$ cat src/rtl/maxpool_stream_2d.sv
// Streaming non-overlapping POOLxPOOL max/min pooling over a raster-order frame.
// Input beats carry LANES pixels; each output beat carries LANES/POOL pooled pixels.
module maxpool_stream_2d #(
  parameter int DATA_W = 16,
  parameter int LANES  = 4,
  parameter int POOL   = 2,
  parameter int IMG_W  = 16,
  parameter int IMG_H  = 16,
  parameter int SIGNED = 0
) (
  input  logic                             clk,
  input  logic                             rst,
  input  logic                             i_mode,
  input  logic                             i_valid,
  output logic                             i_ready,
  input  logic [DATA_W*LANES-1:0]          i_data,
  output logic                             o_valid,
  input  logic                             o_ready,
  output logic [DATA_W*(LANES/POOL)-1:0]   o_data,
  output logic                             o_last,
  output logic                             o_busy
);

  localparam int OUT_L = LANES / POOL;
  localparam int BEATS = IMG_W / LANES;
  localparam int DEPTH = IMG_W / POOL;
  localparam int COL_W = (BEATS > 1) ? $clog2(BEATS) : 1;
  localparam int ROW_W = (IMG_H > 1) ? $clog2(IMG_H) : 1;
  localparam int WIN_W = (POOL > 1) ? $clog2(POOL) : 1;
  localparam logic [COL_W-1:0] COL_LAST = COL_W'(BEATS - 1);
  localparam logic [ROW_W-1:0] ROW_LAST = ROW_W'(IMG_H - 1);
  localparam logic [WIN_W-1:0] WIN_LAST = WIN_W'(POOL - 1);

  // True when the later value should replace the earlier one; ties keep the earlier.
  function automatic logic take_new(input logic [DATA_W-1:0] old_v,
                                    input logic [DATA_W-1:0] new_v,
                                    input logic              min_m);
    logic gt_s;
    logic lt_s;
    if (SIGNED != 0) begin
      gt_s = $signed(new_v) > $signed(old_v);
      lt_s = $signed(new_v) < $signed(old_v);
    end else begin
      gt_s = new_v > old_v;
      lt_s = new_v < old_v;
    end
    return min_m ? lt_s : gt_s;
  endfunction

  function automatic logic [DATA_W-1:0] reduce2(input logic [DATA_W-1:0] old_v,
                                                input logic [DATA_W-1:0] new_v,
                                                input logic              min_m);
    return take_new(old_v, new_v, min_m) ? new_v : old_v;
  endfunction

  logic [COL_W-1:0]  col_q, col_d;
  logic [ROW_W-1:0]  row_q, row_d;
  logic [WIN_W-1:0]  win_q, win_d;
  logic              mode_q, mode_d;
  logic              busy_q, busy_d;
  logic              o_valid_q, o_valid_d;
  logic              o_last_q, o_last_d;
  logic [DATA_W*OUT_L-1:0] o_data_q, o_data_d;
  logic [DATA_W-1:0] rowbuf_q [DEPTH];
  logic [DATA_W-1:0] rowbuf_d [DEPTH];

  logic              i_ready_s;
  logic              accept_s;
  logic              mode_s;
  logic [DATA_W-1:0] part_s [OUT_L];
  logic [DATA_W-1:0] cur_s  [OUT_L];
  logic [DATA_W-1:0] comb_s [OUT_L];

  assign i_ready_s = !o_valid_q || o_ready;
  assign accept_s  = i_valid && i_ready_s;
  // Mode is taken from the port only on the first beat of a frame.
  assign mode_s    = ((col_q == '0) && (row_q == '0)) ? i_mode : mode_q;

  // Horizontal reduce of the beat and vertical reduce against the row buffer.
  always_comb begin
    for (int j = 0; j < OUT_L; j++) begin
      part_s[j] = i_data[(j*POOL)*DATA_W +: DATA_W];
      for (int k = 1; k < POOL; k++) begin
        part_s[j] = reduce2(part_s[j], i_data[(j*POOL+k)*DATA_W +: DATA_W], mode_s);
      end
      cur_s[j] = '0;
      for (int c = 0; c < BEATS; c++) begin
        cur_s[j] = cur_s[j] | ((COL_W'(c) == col_q) ? rowbuf_q[c*OUT_L+j] : {DATA_W{1'b0}});
      end
      comb_s[j] = reduce2(cur_s[j], part_s[j], mode_s);
    end
  end

  // Row buffer update: first window row overwrites, later rows accumulate.
  always_comb begin
    for (int c = 0; c < BEATS; c++) begin
      for (int j = 0; j < OUT_L; j++) begin
        rowbuf_d[c*OUT_L+j] = (accept_s && (COL_W'(c) == col_q))
                              ? ((win_q == '0) ? part_s[j] : comb_s[j])
                              : rowbuf_q[c*OUT_L+j];
      end
    end
  end

  // Frame position counters and latched mode.
  always_comb begin
    col_d  = col_q;
    row_d  = row_q;
    win_d  = win_q;
    mode_d = mode_q;
    if (accept_s) begin
      mode_d = mode_s;
      if (col_q == COL_LAST) begin
        col_d = '0;
        if (row_q == ROW_LAST) begin
          row_d = '0;
          win_d = '0;
        end else begin
          row_d = row_q + ROW_W'(1);
          win_d = (win_q == WIN_LAST) ? WIN_W'(0) : (win_q + WIN_W'(1));
        end
      end else begin
        col_d = col_q + COL_W'(1);
      end
    end else begin
      mode_d = mode_q;
    end
  end

  // Output register; a reload in the same cycle as a drain replaces the old beat.
  always_comb begin
    o_valid_d = o_valid_q;
    o_last_d  = o_last_q;
    o_data_d  = o_data_q;
    if (accept_s && (win_q == WIN_LAST)) begin
      o_valid_d = 1'b1;
      o_last_d  = (col_q == COL_LAST) && (row_q == ROW_LAST);
      for (int j = 0; j < OUT_L; j++) begin
        o_data_d[j*DATA_W +: DATA_W] = comb_s[j];
      end
    end else if (o_ready) begin
      o_valid_d = 1'b0;
      o_last_d  = 1'b0;
    end else begin
      o_valid_d = o_valid_q;
    end
  end

  // Busy while the frame is partially consumed or its last beat is still pending.
  assign busy_d = !((col_d == '0) && (row_d == '0)) || (o_valid_d && o_last_d);

  // State registers with synchronous reset.
  always_ff @(posedge clk) begin
    if (rst) begin
      col_q     <= '0;
      row_q     <= '0;
      win_q     <= '0;
      mode_q    <= 1'b0;
      busy_q    <= 1'b0;
      o_valid_q <= 1'b0;
      o_last_q  <= 1'b0;
      o_data_q  <= '0;
      for (int e = 0; e < DEPTH; e++) begin
        rowbuf_q[e] <= '0;
      end
    end else begin
      col_q     <= col_d;
      row_q     <= row_d;
      win_q     <= win_d;
      mode_q    <= mode_d;
      busy_q    <= busy_d;
      o_valid_q <= o_valid_d;
      o_last_q  <= o_last_d;
      o_data_q  <= o_data_d;
      rowbuf_q  <= rowbuf_d;
    end
  end

  assign i_ready = i_ready_s;
  assign o_valid = o_valid_q;
  assign o_data  = o_data_q;
  assign o_last  = o_last_q;
  assign o_busy  = busy_q;

endmodule

$ cat config.mk
export PLATFORM = asap7
export DESIGN_NAME = maxpool_stream_2d
export DESIGN_NICKNAME = d
export VERILOG_FILES = /design/src/rtl/maxpool_stream_2d.sv
export SDC_FILE = /design/constraint.sdc
export NUM_CORES = 1
export LEC_CHECK = 0
export BUFFER_PORTS_ARGS = -buffer_cell BUFx4_ASAP7_75t_R
export CAP_MARGIN = 10
export CORE_MARGIN = 0.75
export CORE_UTILIZATION = 47
export CORNER = BC
export CTS_BUF_LIST = BUFx16f_ASAP7_75t_R
export CTS_CLUSTER_DIAMETER = 10
export DETAILED_ROUTE_END_ITERATION = 12
export GPL_TIMING_DRIVEN = 0
export PLACE_DENSITY = 0.62
export SETUP_SLACK_MARGIN = 10.0
export SLEW_MARGIN = 20
export SYNTH_ARGS = -nofsm -noshare
export SYNTH_HDL_FRONTEND = slang
export SYNTH_SLANG_ARGS = --single-unit
$ cat constraint.sdc
# times in ps, capacitances in fF
create_clock -name clk -period 940 [get_ports clk]
set_clock_uncertainty 20 [all_clocks]
set_input_delay 0 -clock clk [delete_from_list [all_inputs] [get_ports clk]]
set_output_delay 0 -clock clk [all_outputs]
set_load 1 [all_outputs]
### Word level (Yosys, flattened, before mapping)

Cells that the tools add are included.

* bits in registers: 171
* input port bits: 69
* output and inout bits: 36
* logic and storage cells: 87

* $add $sub $neg: 3
* $lt $le $gt $ge: 8
* equality and inequality tests: 5
* mux-type cells: 30
* bitwise operators: 6
* reduce and logical (&&, ||, !) cells: 19

Operators with widths (number)
* $mux 16: 14
* $or 16x16->16: 6
* $gt 16x16->1: 4
* $lt 16x16->1: 4
* $mux 4: 3
* $mux 1: 11
* $logic_and 1x1->1: 10
* $logic_not 4->1: 2
* $add 4x1->4 const B: 1
* $eq 2x2->1 const A: 2
* $eq 4x4->1 const B: 1
* $logic_not 2->1: 2
* $mux 2: 2
* $add 2x1->2 const B: 1
* $eq 1x2->1 const A: 1
* $eq 2x2->1 const B: 1
* $logic_not 1->1: 2
* $logic_or 1x1->1: 2
* $reduce_and 2->1: 1
* $add 1x1->1 const B: 1

### Depth between registers and ports, before layout

Gate-level depths: netlist of run 1.

* depth in word-level cells: 9
* mapped depth: 19
* mapped depth without buffers: 14

### Worst setup path after synthesis of run 1

Ideal clock, no wire load.

* path kind: register to register
* start point: register row_q[0]
* end point: register rowbuf_q[11] in the netlist's numbering
* setup time: 15.2 ps
* arrival time: 439.0 ps
* data required time: 904.8 ps
* slack: 465.8 ps
* stages on the path, launching flop included: 19
* buffers on the path: 5
* period minus slack after synthesis: 474.2 ps
* cells stage by stage: DFFHQNx1 AND4x1 AND3x1 NOR2x1 AO21x1 BUFx2 BUFx2 OA211x2 OR4x1 BUFx2 XNOR2x1 AOI211x1 OA211x2 OR5x2 NAND3x1 BUFx6f BUFx12f OR4x1 OA211x2

* cells in the longest elaborated chain, start to end: 9
* elaborated cells on any way between the ends: 10
* classes of those cells: 2 x order compare; 6 x mux; 2 x reduce/logical

Ends and longest elaborated chain
* start, declared: line 57 `logic [ROW_W-1:0] row_q, row_d;`
* start signal, assigned: line 168 `row_q <= row_d;`
* $logic_not 4->1 (*): line 77 `assign mode_s = ((col_q == '0) && (row_q == '0)) ? i_mode : mode_q;`
* $logic_and 1x1->1 (*): line 77
* $mux 1 (*): line 77
* $mux 1: line 47 `return min_m ? lt_s : gt_s;`
* $mux 16: line 53 `return take_new(old_v, new_v, min_m) ? new_v : old_v;`
* $gt 16x16->1 or $lt 16x16->1 (tied branches): line 44, 45
* $mux 1: line 47
* $mux 16: line 53
* $mux 16 (*): line 99 `? ((win_q == '0) ? part_s[j] : comb_s[j])`
* end signal, assigned: line 175 `rowbuf_q <= rowbuf_d;`
* end, declared: line 64 `logic [DATA_W-1:0] rowbuf_q [DEPTH];`

Mark *: on every way between the ends. The rest lies on a longest branch, timed or not.
A chain may end at the register's enable or synchronous reset.

### Final worst setup path of run 1

* start point: register col_q[0]
* end point: register rowbuf_q[58] in the netlist's numbering

* cells in the longest elaborated chain, start to end: 9
* elaborated cells on any way between the ends: 21
* classes of those cells: 2 x order compare; 3 x eq/ne; 10 x mux; 3 x bitwise; 3 x reduce/logical

Ends and longest elaborated chain
* start, declared: line 56 `logic [COL_W-1:0] col_q, col_d;`
* start signal, assigned: line 167 `col_q <= col_d;`
* $eq 1x2->1 or $logic_not 2->1 (tied branches): line 88, 77
* $mux 16 or $logic_and 1x1->1 (tied branches): line 88, 77
* $or 16x16->16 or $mux 1 (tied branches): line 88, 77
* $or 16x16->16 or $mux 1 (tied branches): line 88, 47
* $or 16x16->16 or $mux 16 (tied branches): line 88, 53
* $gt 16x16->1 or $lt 16x16->1 (tied branches): line 44, 45
* $mux 1: line 47
* $mux 16: line 53
* $mux 16: line 99

Several ways; a longest one is shown, not always the timed one.

==> results of run 1 <==
[worst register-to-register path: cells and delay by family (launching register included)]
family / cells / stage delay [ps]
AOI/OAI and AO/OA: 7 / 175
buffers and inverters: 5 / 146
DFF: 1 / 57
and+or+nand+nor: 6 / 159
[state kept, by name, indices dropped and copies added, names as in the netlist]
signal and cells:
col_q 2, win_q 1, rowbuf_q 128, o_valid 1
o_busy 1, o_last 1, o_data 32, mode_q 1
row_q 4
[logic make-up after synthesis]
| kind of cell | synth area share |
|---|---|
| AO/OA/AOI/OAI | 0.398 |
| AND/OR/NAND/NOR | 0.229 |
| buffers and inverters | 0.102 |
| flip-flops | 0.236 |
| XOR/XNOR | 0.0285 |
| adder cells (fa/ha/maj) | 0.00620 |
[how the worst max path moves through the flow]
stage                                      end  slack (ps)  cells past startpoint
detailed placement   rowbuf_q[53]$_SDFFE_PP0P_         399                     16
floorplan            rowbuf_q[11]$_SDFFE_PP0P_         466                     18
global route         rowbuf_q[58]$_SDFFE_PP0P_         363                     18
global placement    rowbuf_q[120]$_SDFFE_PP0P_         402                     16
CTS                  rowbuf_q[58]$_SDFFE_PP0P_         390                     18
finish               rowbuf_q[58]$_SDFFE_PP0P_         372                     18
[through the flow]
stage | utilization | setup slack (ps) | cell area (um2)
after global routing | 0.541 | 363 | 241
after detailed placement | 0.508 | 399 | 227
after CTS | 0.541 | 390 | 241
after floorplan | - | 466 | 212
final | 0.541 | 372 | 241
after global placement | 0.508 | 402 | 227
[placed cells by master (no fill, tap or decap), types with 7 or more instances in the layout]
cell type  synthesis  routed
BUFx6f            13      13
AO22x1            11      11
AND2x2           106     106
AOI21x1           38      38
AO211x2            8       8
BUFx16f            0      21
OR3x1             57      57
BUFx3             18      18
AO21x1           165     165
OR5x1             11      11
XNOR2x1            7       7
OA211x2          202     202
AO32x1            25      25
MAJx2             10      10
AOI211x1         117     117
NAND2x1           99      99
BUFx2            138     235
OAI21x1           48      48
INVx1            159     162
BUFx4f             7       7
OA21x2            59      59
BUFx4              0     103
XNOR2x2           26      26
AND3x1            57      57
OR4x1             45      45
DFFHQNx1         171     171
OR2x2             29      29
NOR2x1            70      70
AND4x1            33      33
[where the power goes]
| part | total, uW | internal [uW] | switching [uW] |
|---|---|---|---|
| sequential | 309 | 298 | 10.3 |
| combinational | 530 | 220 | 310 |
| clock | 337 | 208 | 129 |
[what timing repair did]
| action | 4_1_cts | 5_1_grt |
|---|---|---|
| hold buffers | 97 | 0 |
| setup buffers | 0 | 0 |
| endpoints found under the hold margin | 147 | 0 |
| gates resized for setup | 0 | 0 |
[layer usage]
layer / vias to the layer above / share of wire / GRT usage
M3: 1815 / 0.46 / 0.325
M1: 6877 / - / -
M2: 10600 / 0.36 / 0.409
M4: 182 / 0.16 / 0.0675
M6: 2 / 0.00096 / 0
M5: 12 / 0.020 / 0.0296
M7: - / 0 / 0
[layout make-up]
type	count	area share
plain buffers	177	0.0606
clock buffers	21	0.0279
clock inverters	11	0.00290
inverters	159	0.0288
multi-input cells	1265	0.581
flip-flops and latches	171	0.207
well taps	156	0.0189
repair buffers	200	0.0729
==> metrics.csv, run 1 <==
metric,value,unit
Final TNS setup,0,ps
WL M2,2610,um
CP startpoint,col_q[0]$_SDFF_PP0_,
critical path type,flop to flop,
PortBufs,103,
DR vias/cell,9.02,
largest net degree at the start of global routing,17,
RSZ-0062 raised after global routing,no,
Core ar.,446,um2
synth top area cells,"DFFHQNx1, OA211x2, AOI211x1",
Reg area,49.9,um2
Worst Tran Pin Value,92.1,ps
Max H-tree Level,4,
Yosys reg bits,171,
"Critical Path, Cell by Cell",AND4x1 > AND3x1 > NOR2x1 > AOI21x1 > BUFx3 > NOR3x1 > BUFx2 > OA211x2 > OR4x1 > AND5x1 > OA21x2 > OAI21x1 > AOI211x1 > BUFx3 > BUFx3 > OA211x2 > BUFx2 > AOI211x1,
number of global-route vias before repair,16800,
share of flip-flops with an asynchronous set or reset,0,
syn nets,1841,
Worst slew margin,0.712,
Antenna Cells,0,
area of the mapped netlist,212,um2
Post-synth top flop,DFFHQNx1,
reg2reg path depth,18,
crit path launch type,flop,
CP most frequent cell,BUFx3,
top cell type's share of synthesized area,0.236,
Synth Instances,1772,
post-synth top area cell,DFFHQNx1,
"count leader, synth",OA211x2,
Setup crit end kind,flop,
CTS Buffer Depth,2,
r2r setup slk,372,ps
Hold Path Depth,6,
antenna-violating nets left,0,
crit path DAT,587,ps
RR Startpoint,col_q[0]$_SDFF_PP0_,
Tmin final,568,ps
DR WL M3,3360,um
max cap viols,0,
"top cells by count, synth","OA211x2, DFFHQNx1, AO21x1",
Syn. warnings,1,
chip height,22.7,um
WL M4,1180,um
Root Buffer,BUFx16f,
clk sinks,171,
fin nets,2060,
Placer Congestion,0.630,
HP Start,i_data[37],
Fill cells,2440,
"Seq/Total Area, Yosys",0.236,
"delay-heaviest family, CP",compound AO/OA/AOI/OAI gates,
total CTS buffers,17,
Hold EP,rowbuf_q[101]$_SDFFE_PP0P_,
first-pass GRT wire length,10400,um
status,completed,
residual DRC count,0,
Routed wire per std cell,3.38,um
Mean Syn Cell Area,0.119,um2
HP Class,primary input to flop,
Pleak,0.161,uW
total track usage,0.170,
Die Area,516,um2
Area Growth Syn to Fin,14.0,%
chip width,22.7,um
Tcrit/Tclk final,0.604,
Placed Cells,2031,
gr ovfl total,0,
Pre-Repair DR Iteration Count,4,
"Clk Latency, worst-skew pair",55,ps
Final Hold Vio Count,0,
synth unique cells,48,
TritonCTS clock tree,done,
Initial Utilization,0.474,
endpoints failing setup,0,
initial DRC count,424,
hpwl dp,5320,um
routed vias,19500,
critical path buffer and inverter count,5,
clock transition at the registers of the reported paths,11,ps
hold slack,3.43,ps
FP Rows,78,
Max Fclk,1760,MHz
Power Dens Cells,4880,nW/um2
peak supply drop,2.57,mV
DRT Wirelength,7310,um
critical path's slowest cell,DFFHQNx1,
Final Power,1180,uW
WP data required,959,ps
Slew Limit Fails,0,
# IOs,105,
share of cells above drive strength 1,0.434,
Critical R2R Capture,rowbuf_q[58]$_SDFFE_PP0P_,
area of the multi-input gates,140,um2
crit-path max cell delay,57,ps
Non-Filler Instances,2160,
crit path max fanout,10,
No activity file was read; power rests on OpenSTA's default activity.
==> inputs of run 2 (changes only) <==
clock period = 580 ps   (was 940 ps; I/O delays follow)
==> metrics.csv, run 2 (same netlist as run 1, synthesis figures left out) <==
metric,value,unit,change
status,completed,,
"most common cell after layout, fill and taps aside",BUFx2,,
initial DRC count,459,,+8.3%
Root Buffer,BUFx16f,,
# IOs,105,,unchanged
Antenna Cells,0,,unchanged
Sw Pwr,728,uW,+62%
Power Dens Cells,7900,nW/um2,+62%
critical path's slowest cell,DFFHQNx1,,
r2r setup slk,23,ps,-349 ps
first-pass GRT wire length,10400,um,unchanged
Final Power,1910,uW,+62%
gr ovfl total,0,,unchanged
Setup crit end kind,flop,,
TritonCTS clock tree,done,,
hold slack,4.62,ps,+1.20 ps
endpoints failing setup,0,,unchanged
Routed wire per std cell,3.39,um,about the same
CP startpoint,col_q[0]$_SDFF_PP0_,,
Max H-tree Level,4,,unchanged
chip height,22.7,um,unchanged
FP Rows,78,,unchanged
HP Class,primary input to flop,,
register share of total power,0.262,,about the same
Initial Utilization,0.474,,unchanged
DRT Wirelength,7320,um,+0.16%
clock transition at the registers of the reported paths,11,ps,about the same
Sw Share,0.382,,about the same
Worst slew margin,0.714,,+0.00217
Tcrit/Tclk final,0.960,,+0.356
worst setup path end,rowbuf_q[58]$_SDFFE_PP0P_,,
peak supply drop,4.17,mV,+62%
Worst Tran Pin Value,91.4,ps,-0.694 ps
number of global-route vias before repair,16800,,unchanged
combinational power share,0.451,,about the same
"Clk Latency, worst-skew pair",53,ps,-2 ps
Max Fclk,1800,MHz,+2.0%
critical path type,flop to flop,,
Critical R2R Capture,rowbuf_q[58]$_SDFFE_PP0P_,,
Placer Congestion,0.630,,unchanged
Pint,1180,uW,+62%
Area Growth Syn to Fin,14.1,%,about the same
"Critical Path, Cell by Cell",BUFx2 > BUFx2 > BUFx2 > BUFx2 > OR2x2 > OAI21x1 > AO21x1 > INVx1 > AOI211x1 > AOI211x1 > OA21x2 > OAI21x1 > AOI211x1 > BUFx3 > BUFx3 > OA211x2 > BUFx2 > AOI211x1,,
crit path DAT,575,ps,-13 ps
post-layout util,0.541,,about the same
antenna-violating nets left,0,,unchanged
reg2reg path depth,18,,unchanged
Die Area,516,um2,unchanged
share of cells above drive strength 1,0.434,,+0.000565
Final Hold Vio Count,0,,unchanged
chip width,22.7,um,unchanged
CTS Buffer Depth,2,,unchanged
routed vias,19600,,+0.44%
Final TNS setup,0,ps,unchanged
total track usage,0.170,,unchanged
crit-path max cell delay,55,ps,-2 ps
CP most frequent cell,BUFx2,,
number of flip-flops in the largest register,128,,unchanged
RR Startpoint,col_q[0]$_SDFF_PP0_,,
WP data required,598,ps,-361 ps
DR WL M3,3370,um,+0.39%
max cap viols,0,,unchanged
Pleak,0.161,uW,about the same
WL M4,1160,um,-1.3%
Pre-Repair DR Iteration Count,4,,unchanged
Clock power frac,0.287,,about the same
Core ar.,446,um2,unchanged
WL M2,2640,um,+0.88%
RSZ-0062 raised after global routing,no,,
hpwl dp,5320,um,unchanged
PortBufs,103,,unchanged
crit path launch type,flop,,
Largest Register,rowbuf_q,,
total CTS buffers,17,,unchanged
largest net degree at the start of global routing,17,,unchanged
crit path max fanout,10,,unchanged
fin nets,2062,,+0.097%
DR vias/cell,9.05,,+0.34%
"commonest non-fill, non-tap cells in the layout","BUFx2, OA211x2, DFFHQNx1",,
Tmin final,557,ps,-11.4 ps
residual DRC count,0,,unchanged
Slew Limit Fails,0,,unchanged
Fill cells,2443,,+0.12%
clk sinks,171,,unchanged
[run 2: changes by cell type in the layout (fill, tap and decap cells not counted)]
cell   before  now
BUFx3      18   20
[run 2: area by class of cell]
cell class	count	area, um2	share of cell area
buffer	177	14.6	0.0606
clock buffer	21	6.74	0.0279
clock inverter	11	0.700	0.00290
inverter	159	6.95	0.0288
multi-input combinational	1265	140	0.581
sequential	171	49.9	0.207
tap	156	4.55	0.0189
timing repair buffer	202	17.8	0.0736
[run 2: through the flow]
step	setup WS [ps]	std cells	area [um2]
after CTS	30.4	2160	241
final	23.2	2162	241
after detailed placement	39.2	2031	227
after global routing	15.3	2162	241
after floorplan	106	1772	212
after global placement	41.9	2031	227
[run 2: metal layers]
layer,GRT usage,vias to the layer above,part of all wire
M1,-,6881,-
M2,0.409,10600,0.36
M3,0.325,1867,0.46
M4,0.0675,188,0.16
M5,0.0296,2,0.020
M6,0,0,0.00014
M7,0,-,0
[run 2: power groups by stage]
stage               Combinational (uW)  Sequential (uW)  Clock, uW
finish                             860              500        546
global placement                   815              513          0
global route                       883              501        560
floorplan                          664              511          0
detailed placement                 817              513          0
CTS                                844              501        546
[run 2: worst max-delay path: cells and delay by family (launching register included)]
family                 cells  cell delay (ps)
AOI/OAI and AO/OA          9              174
and+or+nand+nor            1               26
DFF                        1               55
buffers and inverters      8              241
[run 2: worst min-delay path by stage]
stage,start,endpoint,depth (start not counted)
3_3_place_gp,o_ready,o_last$_SDFF_PP0_,3
6_report,i_data[45],o_data[29]$_SDFFE_PP0P_,5
2_1_floorplan,o_ready,o_last$_SDFF_PP0_,2
4_1_cts,i_data[15],rowbuf_q[95]$_SDFFE_PP0P_,6
3_5_place_dp,o_ready,o_last$_SDFF_PP0_,3
5_1_grt,i_data[16],rowbuf_q[112]$_SDFFE_PP0P_,6
[run 2: timing repair]
item,CTS,global route
resized for setup,0,0
endpoints found under the setup margin,0,5
setup buffers,0,2
endpoints found under the hold margin,147,0
hold buffers,97,0
==> inputs of run 3 (changes only) <==
CORE_MARGIN = default   (was 0.75)
==> metrics.csv, run 3 (same netlist as run 1, synthesis figures left out) <==
metric,value,unit,change
crit-path max cell delay,54,ps,about the same
DRT Wirelength,7390,um,+1.0%
Setup crit end kind,flop,,
Final Hold Vio Count,0,,unchanged
Die Area,539,um2,+4.5%
RSZ-0062 raised after global routing,no,,
chip width,23.2,um,+2.2%
Max H-tree Level,4,,unchanged
Final Power,1890,uW,-0.94%
status,completed,,
DR WL M3,3380,um,+0.33%
Placer Congestion,0.632,,+0.30%
initial DRC count,504,,+9.8%
crit path DAT,571,ps,-4 ps
chip height,23.2,um,+2.2%
Antenna Cells,0,,unchanged
clk sinks,171,,unchanged
max cap viols,0,,unchanged
"delay-heaviest family, CP",buffers and inverters,,
"most common cell after layout, fill and taps aside",BUFx2,,
WL M4,1130,um,-3.0%
Pre-Repair DR Iteration Count,4,,unchanged
PortBufs,103,,unchanged
critical path type,flop to flop,,
largest net degree at the start of global routing,17,,unchanged
WP data required,599,ps,about the same
critical path buffer and inverter count,8,,unchanged
Routed wire per std cell,3.42,um,+1.1%
Tcrit/Tclk final,0.951,,-0.00898
Tmin final,552,ps,-5.21 ps
critical path's slowest cell,DFFHQNx1,,
crit path launch type,flop,,
Core ar.,446,um2,unchanged
Initial Utilization,0.474,,unchanged
# IOs,105,,unchanged
Area Growth Syn to Fin,14.0,%,about the same
Root Buffer,BUFx16f,,
total CTS buffers,17,,unchanged
TritonCTS clock tree,done,,
gr ovfl total,0,,unchanged
CTS Buffer Depth,2,,unchanged
clock transition at the registers of the reported paths,11,ps,about the same
FP Rows,78,,unchanged
Max Fclk,1810,MHz,+0.94%
Pleak,0.161,uW,-0.24%
total track usage,0.163,,-0.00680
Worst Tran Pin Value,97.0,ps,+5.52 ps
DR vias/cell,9.03,,-0.18%
CTS resizes,0,,unchanged
"Clk Latency, worst-skew pair",55,ps,+2 ps
crit path max fanout,10,,unchanged
Slew Limit Fails,0,,unchanged
fin nets,2061,,-0.048%
endpoints failing setup,0,,unchanged
residual DRC count,0,,unchanged
"commonest non-fill, non-tap cells in the layout","BUFx2, OA211x2, DFFHQNx1",,
share of cells above drive strength 1,0.435,,+0.00121
first-pass GRT wire length,10500,um,+0.79%
antenna-violating nets left,0,,unchanged
Worst slew margin,0.697,,-0.0173
Final TNS setup,0,ps,unchanged
number of flip-flops in the largest register,128,,unchanged
peak supply drop,3.98,mV,-4.6%
"Critical Path, Cell by Cell",BUFx2 > BUFx2 > BUFx2 > BUFx2 > OR2x2 > OAI21x1 > AO21x1 > INVx1 > AOI211x1 > AOI211x1 > OA21x2 > OAI21x1 > AOI211x1 > BUFx3 > BUFx3 > OA211x2 > BUFx2 > AOI211x1,,
CP most frequent cell,BUFx2,,
routed vias,19500,,-0.23%
hold slack,4.01,ps,-0.615 ps
number of global-route vias before repair,16600,,-0.90%
hpwl dp,5360,um,+0.61%
Power Dens Cells,7830,nW/um2,-0.87%
WL M2,2710,um,+2.8%
HP Class,primary input to flop,,
Largest Register,rowbuf_q,,
## run 3: cell types whose count changed in the layout (fill, tap and decap cells not counted)
cell	change
BUFx16f	-2
BUFx3	-1
CKINVDCx5p33	+1
INVx1	-3
INVx2	+1
INVx5	+3
## run 3: metal layers
| metal | vias up | GRT usage | share of wire |
|---|---|---|---|
| M1 | 6881 | - | - |
| M2 | 10700 | 0.393 | 0.37 |
| M3 | 1791 | 0.313 | 0.46 |
| M4 | 175 | 0.0602 | 0.15 |
| M5 | 4 | 0.0311 | 0.023 |
| M6 | 2 | 0 | 0 |
| M7 | - | 0 | 0 |
## run 3: area by class of cell
class | instances | area, um2
clock inverters | 13 | 1.25
plain buffers | 177 | 14.6
inverters | 159 | 6.95
multi-input cells | 1265 | 140
fillers | 2402 | 205
clock buffers | 19 | 6.09
repair buffers | 201 | 17.7
flip-flops and latches | 171 | 49.9
well taps | 156 | 4.55
## run 3: path summary, 6_finish.rpt
kind | startpoint | end | slack (ps) | cells after the start
max | col_q[0]$_SDFF_PP0_ | rowbuf_q[58]$_SDFFE_PP0P_ | 28 | 18
min | i_data[58] | rowbuf_q[10]$_SDFFE_PP0P_ | 4 | 6
max reg2reg | col_q[0]$_SDFF_PP0_ | rowbuf_q[58]$_SDFFE_PP0P_ | 28 | 18
min reg2reg | o_data[26]$_SDFFE_PP0P_ | o_data[26]$_SDFFE_PP0P_ | 23 | 2
## run 3: worst register-to-register path: stages (launching register included)
cell and delay (ps):
DFFHQNx1 54, BUFx2 39, BUFx2 38, BUFx2 40
BUFx2 43, OR2x2 32, OAI21x1 6, AO21x1 30
INVx1 26, AOI211x1 17, AOI211x1 11, OA21x2 20
OAI21x1 16, AOI211x1 39, BUFx3 33, BUFx3 26
OA211x2 26, BUFx2 14, AOI211x1 10
## run 3: what timing repair did
item / in CTS / in global routing
hold buffers: 97 / 0
hold endpoints to repair: 150 / 0
setup buffers: 0 / 1
setup endpoints to repair: 0 / 2
## run 3: power breakdown
| group | internal (uW) | leakage [uW] | switching, uW |
|---|---|---|---|
| registers | 484 | 0.0280 | 16.4 |
| logic | 357 | 0.126 | 503 |
| clock network | 311 | 0.00694 | 217 |
## run 3: through the flow
stage	instance area, um2	worst slack [ps]	std cells	utilization
final	241	28.4	2161	0.541
after global routing	241	15.5	2161	0.541
after CTS	241	33.6	2160	0.541
after detailed placement	227	42.0	2031	0.508
after global placement	227	42.2	2031	0.508
after floorplan	212	106	1772	-
